<file path="src/rtl/key_counter_display.sv">
// Debounced up/down/clear key counter with hold-to-repeat and a multiplexed hex display.
// Keys are raw active-low inputs; the counter is 4*DIGITS bits wide and drives one nibble per digit.
module key_counter_display #(
    parameter int unsigned DIGITS            = 4,
    parameter int unsigned WRAP              = 1,
    parameter int unsigned REPEAT_EN         = 1,
    parameter int unsigned DEB_CYCLES        = 1_000_000,
    parameter int unsigned REP_DELAY_CYCLES  = 25_000_000,
    parameter int unsigned REP_PERIOD_CYCLES = 5_000_000,
    parameter int unsigned SCAN_CYCLES       = 50_000
) (
    input  logic                  FPGA_CLK,
    input  logic                  RESET_BUT,
    input  logic                  KEY_INC,
    input  logic                  KEY_DEC,
    input  logic                  KEY_CLR,
    output logic [4*DIGITS-1:0]   count,
    output logic                  step_pulse,
    output logic [DIGITS-1:0]     dig_n,
    output logic [6:0]            seg_n,
    output logic                  dot_n
);

    localparam int unsigned CW      = 4 * DIGITS;
    localparam int unsigned DW      = $clog2(DEB_CYCLES + 1);
    localparam int unsigned REP_MAX = (REP_DELAY_CYCLES > REP_PERIOD_CYCLES) ?
                                      REP_DELAY_CYCLES : REP_PERIOD_CYCLES;
    localparam int unsigned HW      = $clog2(REP_MAX + 1);
    localparam int unsigned SW      = $clog2(SCAN_CYCLES + 1);
    localparam int unsigned IW      = (DIGITS > 1) ? $clog2(DIGITS) : 1;

    // Key index 0 = INC, 1 = DEC, 2 = CLR; levels are active-low like the pins.
    logic [2:0]    raw;
    logic [2:0]    sync1_q, sync2_q;
    logic [2:0]    lvl_q;
    logic [2:0]    prev_q;
    logic [2:0]    press_q;
    logic [DW-1:0] deb_q [3];

    assign raw = {KEY_CLR, KEY_DEC, KEY_INC};

    always_ff @(posedge FPGA_CLK) begin
        if (!RESET_BUT) begin
            sync1_q <= '1;
            sync2_q <= '1;
            lvl_q   <= '1;
            prev_q  <= '0;
            press_q <= '0;
            for (int i = 0; i < 3; i++) deb_q[i] <= '0;
        end else begin
            sync1_q <= raw;
            sync2_q <= sync1_q;
            for (int i = 0; i < 3; i++) begin
                if (sync2_q[i] != lvl_q[i]) begin
                    if (deb_q[i] == DW'(DEB_CYCLES - 1)) begin
                        lvl_q[i] <= ~lvl_q[i];
                        deb_q[i] <= '0;
                    end else begin
                        deb_q[i] <= deb_q[i] + DW'(1);
                    end
                end else begin
                    deb_q[i] <= '0;
                end
            end
            prev_q  <= ~lvl_q;
            press_q <= ~lvl_q & ~prev_q;
        end
    end

    // Hold counters restart at every emitted event, so the target switches from delay to period.
    logic [HW-1:0] hold_q [2];
    logic [1:0]    phase_q;
    logic [1:0]    fire;

    always_comb begin
        fire = '0;
        for (int i = 0; i < 2; i++) begin
            fire[i] = (REPEAT_EN != 0) && !lvl_q[i] && !press_q[i] &&
                      (hold_q[i] == (phase_q[i] ? HW'(REP_PERIOD_CYCLES) : HW'(REP_DELAY_CYCLES)));
        end
    end

    always_ff @(posedge FPGA_CLK) begin
        if (!RESET_BUT) begin
            phase_q <= '0;
            for (int i = 0; i < 2; i++) hold_q[i] <= '0;
        end else begin
            for (int i = 0; i < 2; i++) begin
                if (lvl_q[i]) begin
                    hold_q[i]  <= '0;
                    phase_q[i] <= 1'b0;
                end else if (press_q[i] || fire[i]) begin
                    hold_q[i]  <= HW'(1);
                    phase_q[i] <= phase_q[i] | fire[i];
                end else begin
                    hold_q[i]  <= hold_q[i] + HW'(1);
                end
            end
        end
    end

    logic          inc_ev, dec_ev, clr_ev;
    logic [CW-1:0] count_q, count_d;
    logic          step_q;

    assign inc_ev = press_q[0] | fire[0];
    assign dec_ev = press_q[1] | fire[1];
    assign clr_ev = press_q[2];

    always_comb begin
        count_d = count_q;
        if (clr_ev) begin
            count_d = '0;
        end else if (inc_ev && dec_ev) begin
            count_d = count_q;
        end else if (inc_ev) begin
            if ((WRAP != 0) || (count_q != '1)) count_d = count_q + CW'(1);
        end else if (dec_ev) begin
            if ((WRAP != 0) || (count_q != '0)) count_d = count_q - CW'(1);
        end
    end

    function automatic logic [6:0] glyph(input logic [3:0] v);
        case (v)
            4'h0:    glyph = 7'b0000001;
            4'h1:    glyph = 7'b1001111;
            4'h2:    glyph = 7'b0010010;
            4'h3:    glyph = 7'b0000110;
            4'h4:    glyph = 7'b1001100;
            4'h5:    glyph = 7'b0100100;
            4'h6:    glyph = 7'b0100000;
            4'h7:    glyph = 7'b0001111;
            4'h8:    glyph = 7'b0000000;
            4'h9:    glyph = 7'b0000100;
            4'hA:    glyph = 7'b0001000;
            4'hB:    glyph = 7'b1100000;
            4'hC:    glyph = 7'b0110001;
            4'hD:    glyph = 7'b1000010;
            4'hE:    glyph = 7'b0110000;
            default: glyph = 7'b0111000;
        endcase
    endfunction

    logic [SW-1:0]     scan_q, scan_d;
    logic [IW-1:0]     idx_q, idx_d;
    logic [DIGITS-1:0] dig_q, dig_d;
    logic [6:0]        seg_q, seg_d;
    logic [3:0]        nib;

    // Display registers take count_d so a new value reaches the pins on the same edge as count.
    always_comb begin
        scan_d = scan_q + SW'(1);
        idx_d  = idx_q;
        if (scan_q == SW'(SCAN_CYCLES - 1)) begin
            scan_d = '0;
            idx_d  = (idx_q == IW'(DIGITS - 1)) ? '0 : idx_q + IW'(1);
        end
        nib   = '0;
        dig_d = '1;
        for (int d = 0; d < DIGITS; d++) begin
            if (idx_q == IW'(d)) begin
                nib      = count_d[4*d +: 4];
                dig_d[d] = 1'b0;
            end
        end
        seg_d = glyph(nib);
    end

    always_ff @(posedge FPGA_CLK) begin
        if (!RESET_BUT) begin
            count_q <= '0;
            step_q  <= 1'b0;
            scan_q  <= '0;
            idx_q   <= '0;
            dig_q   <= '1;
            seg_q   <= '1;
        end else begin
            count_q <= count_d;
            step_q  <= (count_d != count_q);
            scan_q  <= scan_d;
            idx_q   <= idx_d;
            dig_q   <= dig_d;
            seg_q   <= seg_d;
        end
    end

    assign count      = count_q;
    assign step_pulse = step_q;
    assign dig_n      = dig_q;
    assign seg_n      = seg_q;
    assign dot_n      = 1'b1;

endmodule

</file>
<file path="config.mk">
export PLATFORM = asap7
export DESIGN_NAME = key_counter_display
export DESIGN_NICKNAME = d
export VERILOG_FILES = /design/src/rtl/key_counter_display.sv
export SDC_FILE = /design/constraint.sdc
export NUM_CORES = 1
export LEC_CHECK = 0
export ABC_AREA = 1
export BUFFER_PORTS_ARGS = -buffer_cell BUFx2_ASAP7_75t_R
export CORE_ASPECT_RATIO = 0.9
export CORE_MARGIN = 0.75
export CORE_UTILIZATION = 48
export CORNER = TC
export DETAILED_ROUTE_END_ITERATION = 8
export HOLD_SLACK_MARGIN = 3.0
export PLACE_DENSITY = 0.66
export SLEW_MARGIN = 20
export SYNTH_ARGS = -nofsm -noshare
export SYNTH_HDL_FRONTEND = slang
export SYNTH_SLANG_ARGS = --single-unit
</file>
<file path="constraint.sdc">
# times in ps, capacitances in fF
create_clock -name FPGA_CLK -period 542 [get_ports FPGA_CLK]
set_clock_uncertainty 15 [all_clocks]
set_input_delay 0 -clock FPGA_CLK [delete_from_list [all_inputs] [get_ports FPGA_CLK]]
set_output_delay 0 -clock FPGA_CLK [all_outputs]
set_load 2 [all_outputs]
</file>
# --- Word-level counts from Yosys, hierarchy flattened ---
# Memories as Yosys holds them, arrays and structs flattened. A register that Yosys moved wholly into a read port is not among the register bits.
# Index checks and enable logic that the tools add are counted.
totals:
  elab_cells: 170
  reg_bits: 56
  input_bits: 5
  rom_bits: 112
  ramBits: 110
  n_memories: 3
op_classes:
  n_eq_ne: 13
  bitwise_logic: 26
  addsub: 9
  muxes: 86
  reduce_logical: 19
mem_list:
  columns: ["name", "words", "word_bits", "read_ports", "rd_clocked_by_memory_dff", "wr", "line", "rtl"]
  rows:
  - ["(no name shown)", 16, 7, 1, 1, 0, "124", "case (v)"]
  - ["deb_q", 3, 20, 3, 0, 3, "38", "logic [DW-1:0] deb_q [3];"]
  - ["hold_q", 2, 25, 2, 0, 2, "71", "logic [HW-1:0] hold_q [2];"]
op_table:
  columns: ["operator", "count"]
  rows:
  - ["two-way mux 25 bit", 8]
  - ["two-way mux 20 bit", 9]
  - ["two-way mux 16 bit", 4]
  - ["adder 20 x 1 -> 20 bit, second input constant", 3]
  - ["== test 20 bit, second input constant", 3]
  - ["two-way mux 1 bit", 60]
  - ["adder 25 x 1 -> 25 bit, second input constant", 2]
  - ["== test 25 bit", 2]
  - ["adder 16 x 1 -> 16 bit, second input constant", 2]
  - ["OR 1 bit", 19]
  - ["== test 16 bit, second input constant", 1]
  - ["two-way mux 4 bit", 4]
  - ["inequality test 16 bit", 1]
  - ["subtractor 16 x 1 -> 16 bit, second input constant", 1]
  - ["inverter 3 bit", 2]
  - ["AND reduction 2 bit", 3]
  - ["OR reduction 2 bit", 3]
  - ["logical AND 1 bit", 5]
  - ["logical NOT 1 bit", 5]
  - ["== test 2 bit, second input constant", 2]
  - ["inverter 1 bit", 4]
  - ["AND 3 bit", 1]
  - ["inequality test 1 bit", 3]
  - ["adder 2 x 1 -> 2 bit, second input constant", 1]
  - ["4 further kinds", 5]

# --- Longest topological paths before layout ---
# Gate-level depths: netlist of run 1.
logic_depth:
  depth_word: 12
  depth_mapped: 20
  ltp_nobuf: 19

# --- Worst setup path after synthesis of run 1 ---
# No wires, ideal clock.
synth_timing:
  path_type: "register to register"
  startpoint: "memory hold_q[0][8] in the netlist's numbering"
  endpoint: "register seg_q[3] (netlist: seg_n[3])"
  path_stages_with_launch: 19
  arrival_ps: 433.3
  slack_ps: 73.1
  setup_time_ps: 20.6
  n_path_buf: 1
  synth_period_minus_slack_ps: 468.9
  cell_sequence: "DFFHQNx1 NOR2x2 NAND2x2 NOR2x1 NOR2x1 NOR2x1 AOI21x1 BUFx6f NAND3x1 NAND2x2 AND2x2 NOR3x1 NOR2x1 NAND3x2 INVx3 NOR2x1 NOR2x1 AOI21x1 NAND2x2"
synth_rtl:
  columns: ["element", "line", "rtl"]
  rows:
  - ["from (decl)", "71", null]
  - ["to (decl)", "147", "logic [6:0] seg_q, seg_d;"]

==> results.md, run 1 <==
* Root Buffer: BUFx4
* Cts bufs inserted at 17
* Drt via density at 6.562
* Post-synth top area share at between 30% and 40%
* Final HPWL DP at 1.639 mm
* Nets at 1,197
* Max IR drop VDD at between 2000 and 3000 uV
* F_max at 1964 MHz
* CTS Sinks at 173
* Syn_area_per_cell at 0.1183 um^2
* Htree depth at 4
* Synthesized area at between 100 and 150 um^2
* Filler instances at about 1,400
* Die H at roughly 17 um
* Critical Path End Type: flip-flop
* Startpoint Class: flip-flop
* Reg2reg setup slack at 33 ps
* RR Startpoint: hold_q[0][8]
* Vias at around 8,700
* Fin crit period at ~510 ps
* Final Slew Violations at 0
* # port buffers at 32
* Sum Neg Setup Slack at 0 ps
* HP Class: input pin to flip-flop
* R2R depth at 19
* Total Wirelength at approximately 2.2 mm
* Final Cycle Share at a little over nine tenths
* Netlist cell types at 37
* First-pass GRT wire length at about 3.7 mm
* Share of layout cells above drive strength 1 at 19.52%
* Hold Fails Final Rpt at 0
* Mapped Nets at roughly 1,100
* Congestion Overflow GR at 0
* Post-synth ARST share at 0%
* Leakage at 138.5 nW
* Io pins at 34
* # setup viols final at 0
* Final ANT Viol Nets at 0
* Drt wl/cell at around 1.7 um
* Core area at around 280 um^2
* Setup crit start: hold_q[0][8]
* Status: finished clean
* Largest net degree at the start of global routing at 22
* Clk slew on worst S/H paths at roughly 18 ps
* Iter 0 DRT Violations at 172
* Top_reg_cell synth: DFFHQNx1
* Post-CTS repair timing setup buffer count at 0
* Total power at approximately 0.78 mW
* Cells after synthesis at roughly 1,100
* Number of global-route vias before repair at about 8,000
* Synth top area cells: DFFHQNx1 (38%), NAND2x1 (9.8%), AND3x1 (8.2%)
* RSZ-0062 raised after global routing: false
* Die W at around 19 um
* Drc violations at 0
* WS Path Type: flip-flop to flip-flop
* Slew margin rel. at between 50% and 60%
* Crit Path Max Fanout at 8
* Area of the multi-input gates at just over 70 um^2
* Max Cap Viol at 0
* N_diodes at 0
* Most frequent cells in the layout: INVx1 (197), DFFHQNx1 (173), NAND2x1 (151), AND3x1 (126), NOR2x1 (118)
* GRT Util Overall at 8.499%
* Synthesized flop and latch total at 173
* Commonest non-fill, non-tap cell in the layout: INVx1
* CP required at 598 ps
* Die area at 332.0 um^2
* R2r endpoint: seg_n[3]
* DRT Pass-1 Iters at 4
* Sequential Area at 50.45 um^2
* Max clock buf depth at 2
* Pwr/cell area at 5306 nW/um^2
* Worst-Margin Slew at around 140 ps
* Worst skew pair latency at about 87 ps
* Critical Path AT at roughly 570 ps
* Sequential fraction of the synthesis area at between 30% and 40%
* CTS tree: built
* End of the critical path: seg_n[3]
* Final GP Congestion at 0.5794
* Synth area leader: DFFHQNx1
* Layout area overhead at 9.977%
* Hold buffers post-CTS at 22
* Post-cts sizing count at 0
* Synth Warn # at 1
* Cell row count at 58
* Initial Util at 48.67%
## registers in the layout, summed over array words and instances, names as in the netlist
signal      cells
deb_q          60
hold_q         50
count          16
scan_q         16
seg_n           7
dig_n           4
lvl_q           3
press_q         3
prev_q          3
sync1_q         3
sync2_q         3
idx_q           2
phase_q         2
step_pulse      1
## cells in the mapped netlist, types with 7 or more instances
master and number:
INVx1 197, DFFHQNx1 173, NAND2x1 151, AND3x1 126, NOR2x1 118, AND2x2 51
AO21x1 47, AOI21x1 40, OA21x2 37, OAI21x1 25, NAND3x1 23, BUFx2 20
OR3x1 19, NOR3x1 17, NAND2x2 16, OR4x1 10, INVx2 8, XOR2x2 8
AND5x1 7, OR2x2 7
## logic make-up after synthesis
kind of cell    Yosys count  synth area share (%)
simple gates            561                 40.40
other cells               1               0.03260
flops                   173                 37.60
compound gates          160                 12.65
buf+inv                 231                 8.357
xor+xnor                  8                0.9563
## critical path, cell delays in order (launching register included)
cell	delay, ps
DFFHQNx1	76
NOR2x2	26
NAND2x2	17
NOR2x1	14
NOR2x1	13
NOR2x1	16
AOI21x1	43
BUFx3	45
NAND2x2	17
NOR2x1	20
OAI21x1	13
NAND2x1	27
NOR3x1	23
NOR2x1	22
NAND3x2	23
INVx3	19
NOR2x1	19
NOR2x1	14
AOI21x1	15
NAND2x2	12
## metal layers
layer,vias up,track usage (%),wire (um)
M1,3708,-,-
M7,-,0,0
M2,4628,21.24,998
M6,0,0,0
M4,43,2.057,121
M3,283,16.49,1055
M5,0,1.720,32
## how the worst min path moves through the flow
stage          slack, ps  cells after the start          to  startpoint
2_1_floorplan         -4                      1  sync1_q[0]     KEY_INC
3_3_place_gp          12                      2  sync1_q[1]     KEY_DEC
3_5_place_dp          12                      2  sync1_q[1]     KEY_DEC
4_1_cts                4                      7  sync1_q[0]     KEY_INC
5_1_grt                4                      7  sync1_q[0]     KEY_INC
6_report               8                      7  sync1_q[0]     KEY_INC
## per-stage QoR
step | utilization [%] | hold slack [ps] | cell area, um^2 | cells | worst slack [ps]
floorplan | - | -4.327 | 134.2 | 1134 | 73.06
global placement | 50.31 | 12.43 | 138.7 | 1267 | 38.61
detailed placement | 50.31 | 12.27 | 138.7 | 1267 | 33.45
CTS | 53.52 | 3.793 | 147.6 | 1320 | 32.72
global route | 53.52 | 4.191 | 147.6 | 1320 | 9.250
finish | 53.52 | 7.878 | 147.6 | 1320 | 32.75
## area by class of cell
type                       count  share of cell area, %
tap                          116                  2.292
tie                            1                0.02964
sequential                   173                  34.19
timing repair buffer          62                  3.142
clock inverter                 7                  1.097
clock buffer                  24                  3.824
inverter                     208                  6.314
multi-input combinational    729                  49.11
## where the power goes
| group | switching (mW) | internal [mW] | total, mW |
|---|---|---|---|
| Clock | 0.158 | 0.230 | 0.388 |
| Sequential | 0.00120 | 0.379 | 0.380 |
| Combinational | 0.00805 | 0.00649 | 0.0146 |
| Total | 0.167 | 0.616 | 0.783 |
Power figures use the tool's default switching activity.
==> run 2: changes to the inputs <==
Settings changed: REMOVE_ABC_BUFFERS from default to 1.
==> run 2 against run 1 <==
Utilization rose by 0.058 points. Critical path type unchanged. Sequential power barely moved. Largest power group is now sequential cells. Highest routed layer unchanged. Flip-flop and latch count did not move.
==> results.md, run 2 (synthesized netlist as in run 1, its figures left out) <==
* Max clock buf depth at 2 (unchanged)
* # setup viols final at 0 (unchanged)
* M4 routed WL at 99 um (-18%)
* Pwr/cell area at 5058 nW/um^2 (-4.7%)
* Leakage at 137.1 nW (-1.0%)
* Hold Fails Final Rpt at 0 (unchanged)
* Worst skew pair latency at 88 ps (about the same)
* Placement Cell Area at 138.6 um^2 (about the same)
* Worst-Margin Slew at 142.0 ps (-2.268 ps)
* Setup ws final at 24.04 ps (-8.714 ps)
* DRT Pass-1 Iters at 4 (unchanged)
* Place WS at 24.76 ps (-8.698 ps)
* Status: finished clean
* DR WL M3 at 1.035 mm (-1.9%)
* Total Wirelength at 2.129 mm (-3.6%)
* Layout area overhead at 10.10%
* CTS Sinks at 173 (unchanged)
* Final Cycle Share at 95.56% (+1.6 points)
* Slew margin rel. at 55.64% (+0.71 points)
* RSZ-0062 raised after global routing: false
* Sum Neg Setup Slack at 0 ps (unchanged)
* Die area at 332.0 um^2 (unchanged)
* Largest regs: deb_q: 60 flops, hold_q: 50 flops
* Nets at 1,194 (-0.25%)
* Congestion Overflow GR at 0 (unchanged)
* Critical Path AT at 576 ps (+11 ps)
* Vias at 8,500 (-1.9%)
* Critical path depth in cells at 19 (unchanged)
* Cell area after layout at 147.7 um^2 (+0.11%)
* R2R depth at 19 (unchanged)
* Final ANT Viol Nets at 0 (unchanged)
* HP Class: input pin to flip-flop
* Htree depth at 4 (unchanged)
* Final Slew Violations at 0 (unchanged)
* Core Util, Final at 53.58% (+0.058 points)
* F_max at 1931 MHz (-1.7%)
* Max Cap Viol at 0 (unchanged)
* Share of layout cells above drive strength 1 at 19.38% (-0.13 points)
* CP required at 600 ps (+2 ps)
* Crit path cell chain: NOR2x2 -> NAND2x2 -> NOR2x1 -> NOR2x1 -> NOR2x1 -> AOI21x1 -> BUFx6f -> NAND2x2 -> NOR2x1 -> OAI21x1 -> NAND2x1 -> NOR3x1 -> NOR2x1 -> NAND3x2 -> INVx3 -> NOR2x1 -> NOR2x1 -> AOI21x1 -> NAND2x2
* Kind of cell adding the most delay to the critical path: simple AND/OR/NAND/NOR gates
* Largest net degree at the start of global routing at 24 (+9.1%)
* N_diodes at 0 (unchanged)
* Post-CTS repair timing setup buffer count at 0 (unchanged)
* Die H at 17.36 um (unchanged)
* Drt via density at 6.449 (-1.7%)
* First-pass GRT wire length at 3.601 mm (-3.1%)
* Clk slew on worst S/H paths at 18 ps (about the same)
* GRT Util Overall at 8.178% (-0.32 points)
* Fin crit period at 518.0 ps (+8.714 ps)
* Most flops, register: deb_q
* CTS tree: built
* M2 wire length at 961 um (-3.7%)
* Max IR drop VDD at 2194 uV (-18%)
* Drc violations at 0 (unchanged)
* Critical Path End Type: flip-flop
* Hold slack at 7.103 ps (-0.7744 ps)
* Worst path slowest cell: DFFHQNx1
* Iter 0 DRT Violations at 219 (+27%)
* CP peak stage delay at 75 ps (about the same)
* WP buf/inv at 2 (unchanged)
* Cell row count at 58 (unchanged)
* Root Buffer: BUFx4
* Crit Path Max Fanout at 9 (+1)
* Number of global-route vias before repair at 7,983 (-0.91%)
* Io pins at 34 (unchanged)
* Core area at 275.7 um^2 (unchanged)
* Startpoint Class: flip-flop
* Final GP Congestion at 0.5305 (-8.4%)
* Min-Delay Path Depth at 7 (unchanged)
* # port buffers at 32 (unchanged)
* Most frequent cells in the layout: INVx1 (197), DFFHQNx1 (173), NAND2x1 (151), AND3x1 (126), NOR2x1 (118)
* Commonest non-fill, non-tap cell in the layout: INVx1
* Drt wl/cell at 1.615 um (-3.4%)
* Cts bufs inserted at 17 (unchanged)
* Initial Util at 48.67% (unchanged)
* Final HPWL DP at 1.574 mm (-4.0%)
* Largest register FFs at 60 (unchanged)
* WS Path Type: flip-flop to flip-flop
* Worst path most repeated cell: NOR2x1
* Die W at 19.12 um (unchanged)
[run 2: power breakdown]
group / total [mW] / internal [mW] / switching [mW]
registers: 0.379 / 0.378 / 0.00114
logic: 0.0141 / 0.00628 / 0.00772
clock network: 0.354 / 0.177 / 0.177
[run 2: routing by layer]
metal	vias up	share of wire, %	global-route usage (%)
M1	3703	-	-
M2	4568	45	19.94
M3	196	49	16.15
M4	33	4.7	2.139
M5	0	1.6	1.671
M6	0	0	0
M7	-	0	0
[run 2: stage by stage]
step	power [mW]	std cells
6_report	0.7471	1318
5_1_grt	0.7656	1318
4_1_cts	0.7534	1318
3_3_place_gp	0.4054	1265
2_1_floorplan	0.4016	1111
3_5_place_dp	0.4054	1265
[run 2: cell type report]
type                       instances  area (um^2)
timing repair buffer              59        4.447
tie                                1      0.04374
clock inverter                    13        3.601
clock buffer                      19        4.010
multi-input combinational        729        72.46
tap                              116        3.383
fill                            1443        128.0
inverter                         208        9.317
sequential                       173        50.45
[run 2: worst reg2reg max path: cells and delay by family (launching register included)]
kind / cells / stage delay [ps]
AOI/OAI and AO/OA: 3 / 82
DFF: 1 / 75
and+or+nand+nor: 14 / 274
buffers and inverters: 2 / 59
[run 2: what timing repair did]
| action | CTS | global route |
|---|---|---|
| endpoints found under the hold margin | 50 | 0 |
| setup endpoints to repair | 0 | 0 |
| hold buffers | 21 | 0 |
| gates resized for setup | 0 | 0 |
[run 2: path summary, 6_finish.rpt]
path | from | endpoint | slack, ps
worst min-delay path | KEY_INC | sync1_q[0] | 7
worst max register to register | hold_q[0][8] | seg_n[3] | 24
worst max-delay path | hold_q[0][8] | seg_n[3] | 24
worst min register to register | sync1_q[1] | sync2_q[1] | 26
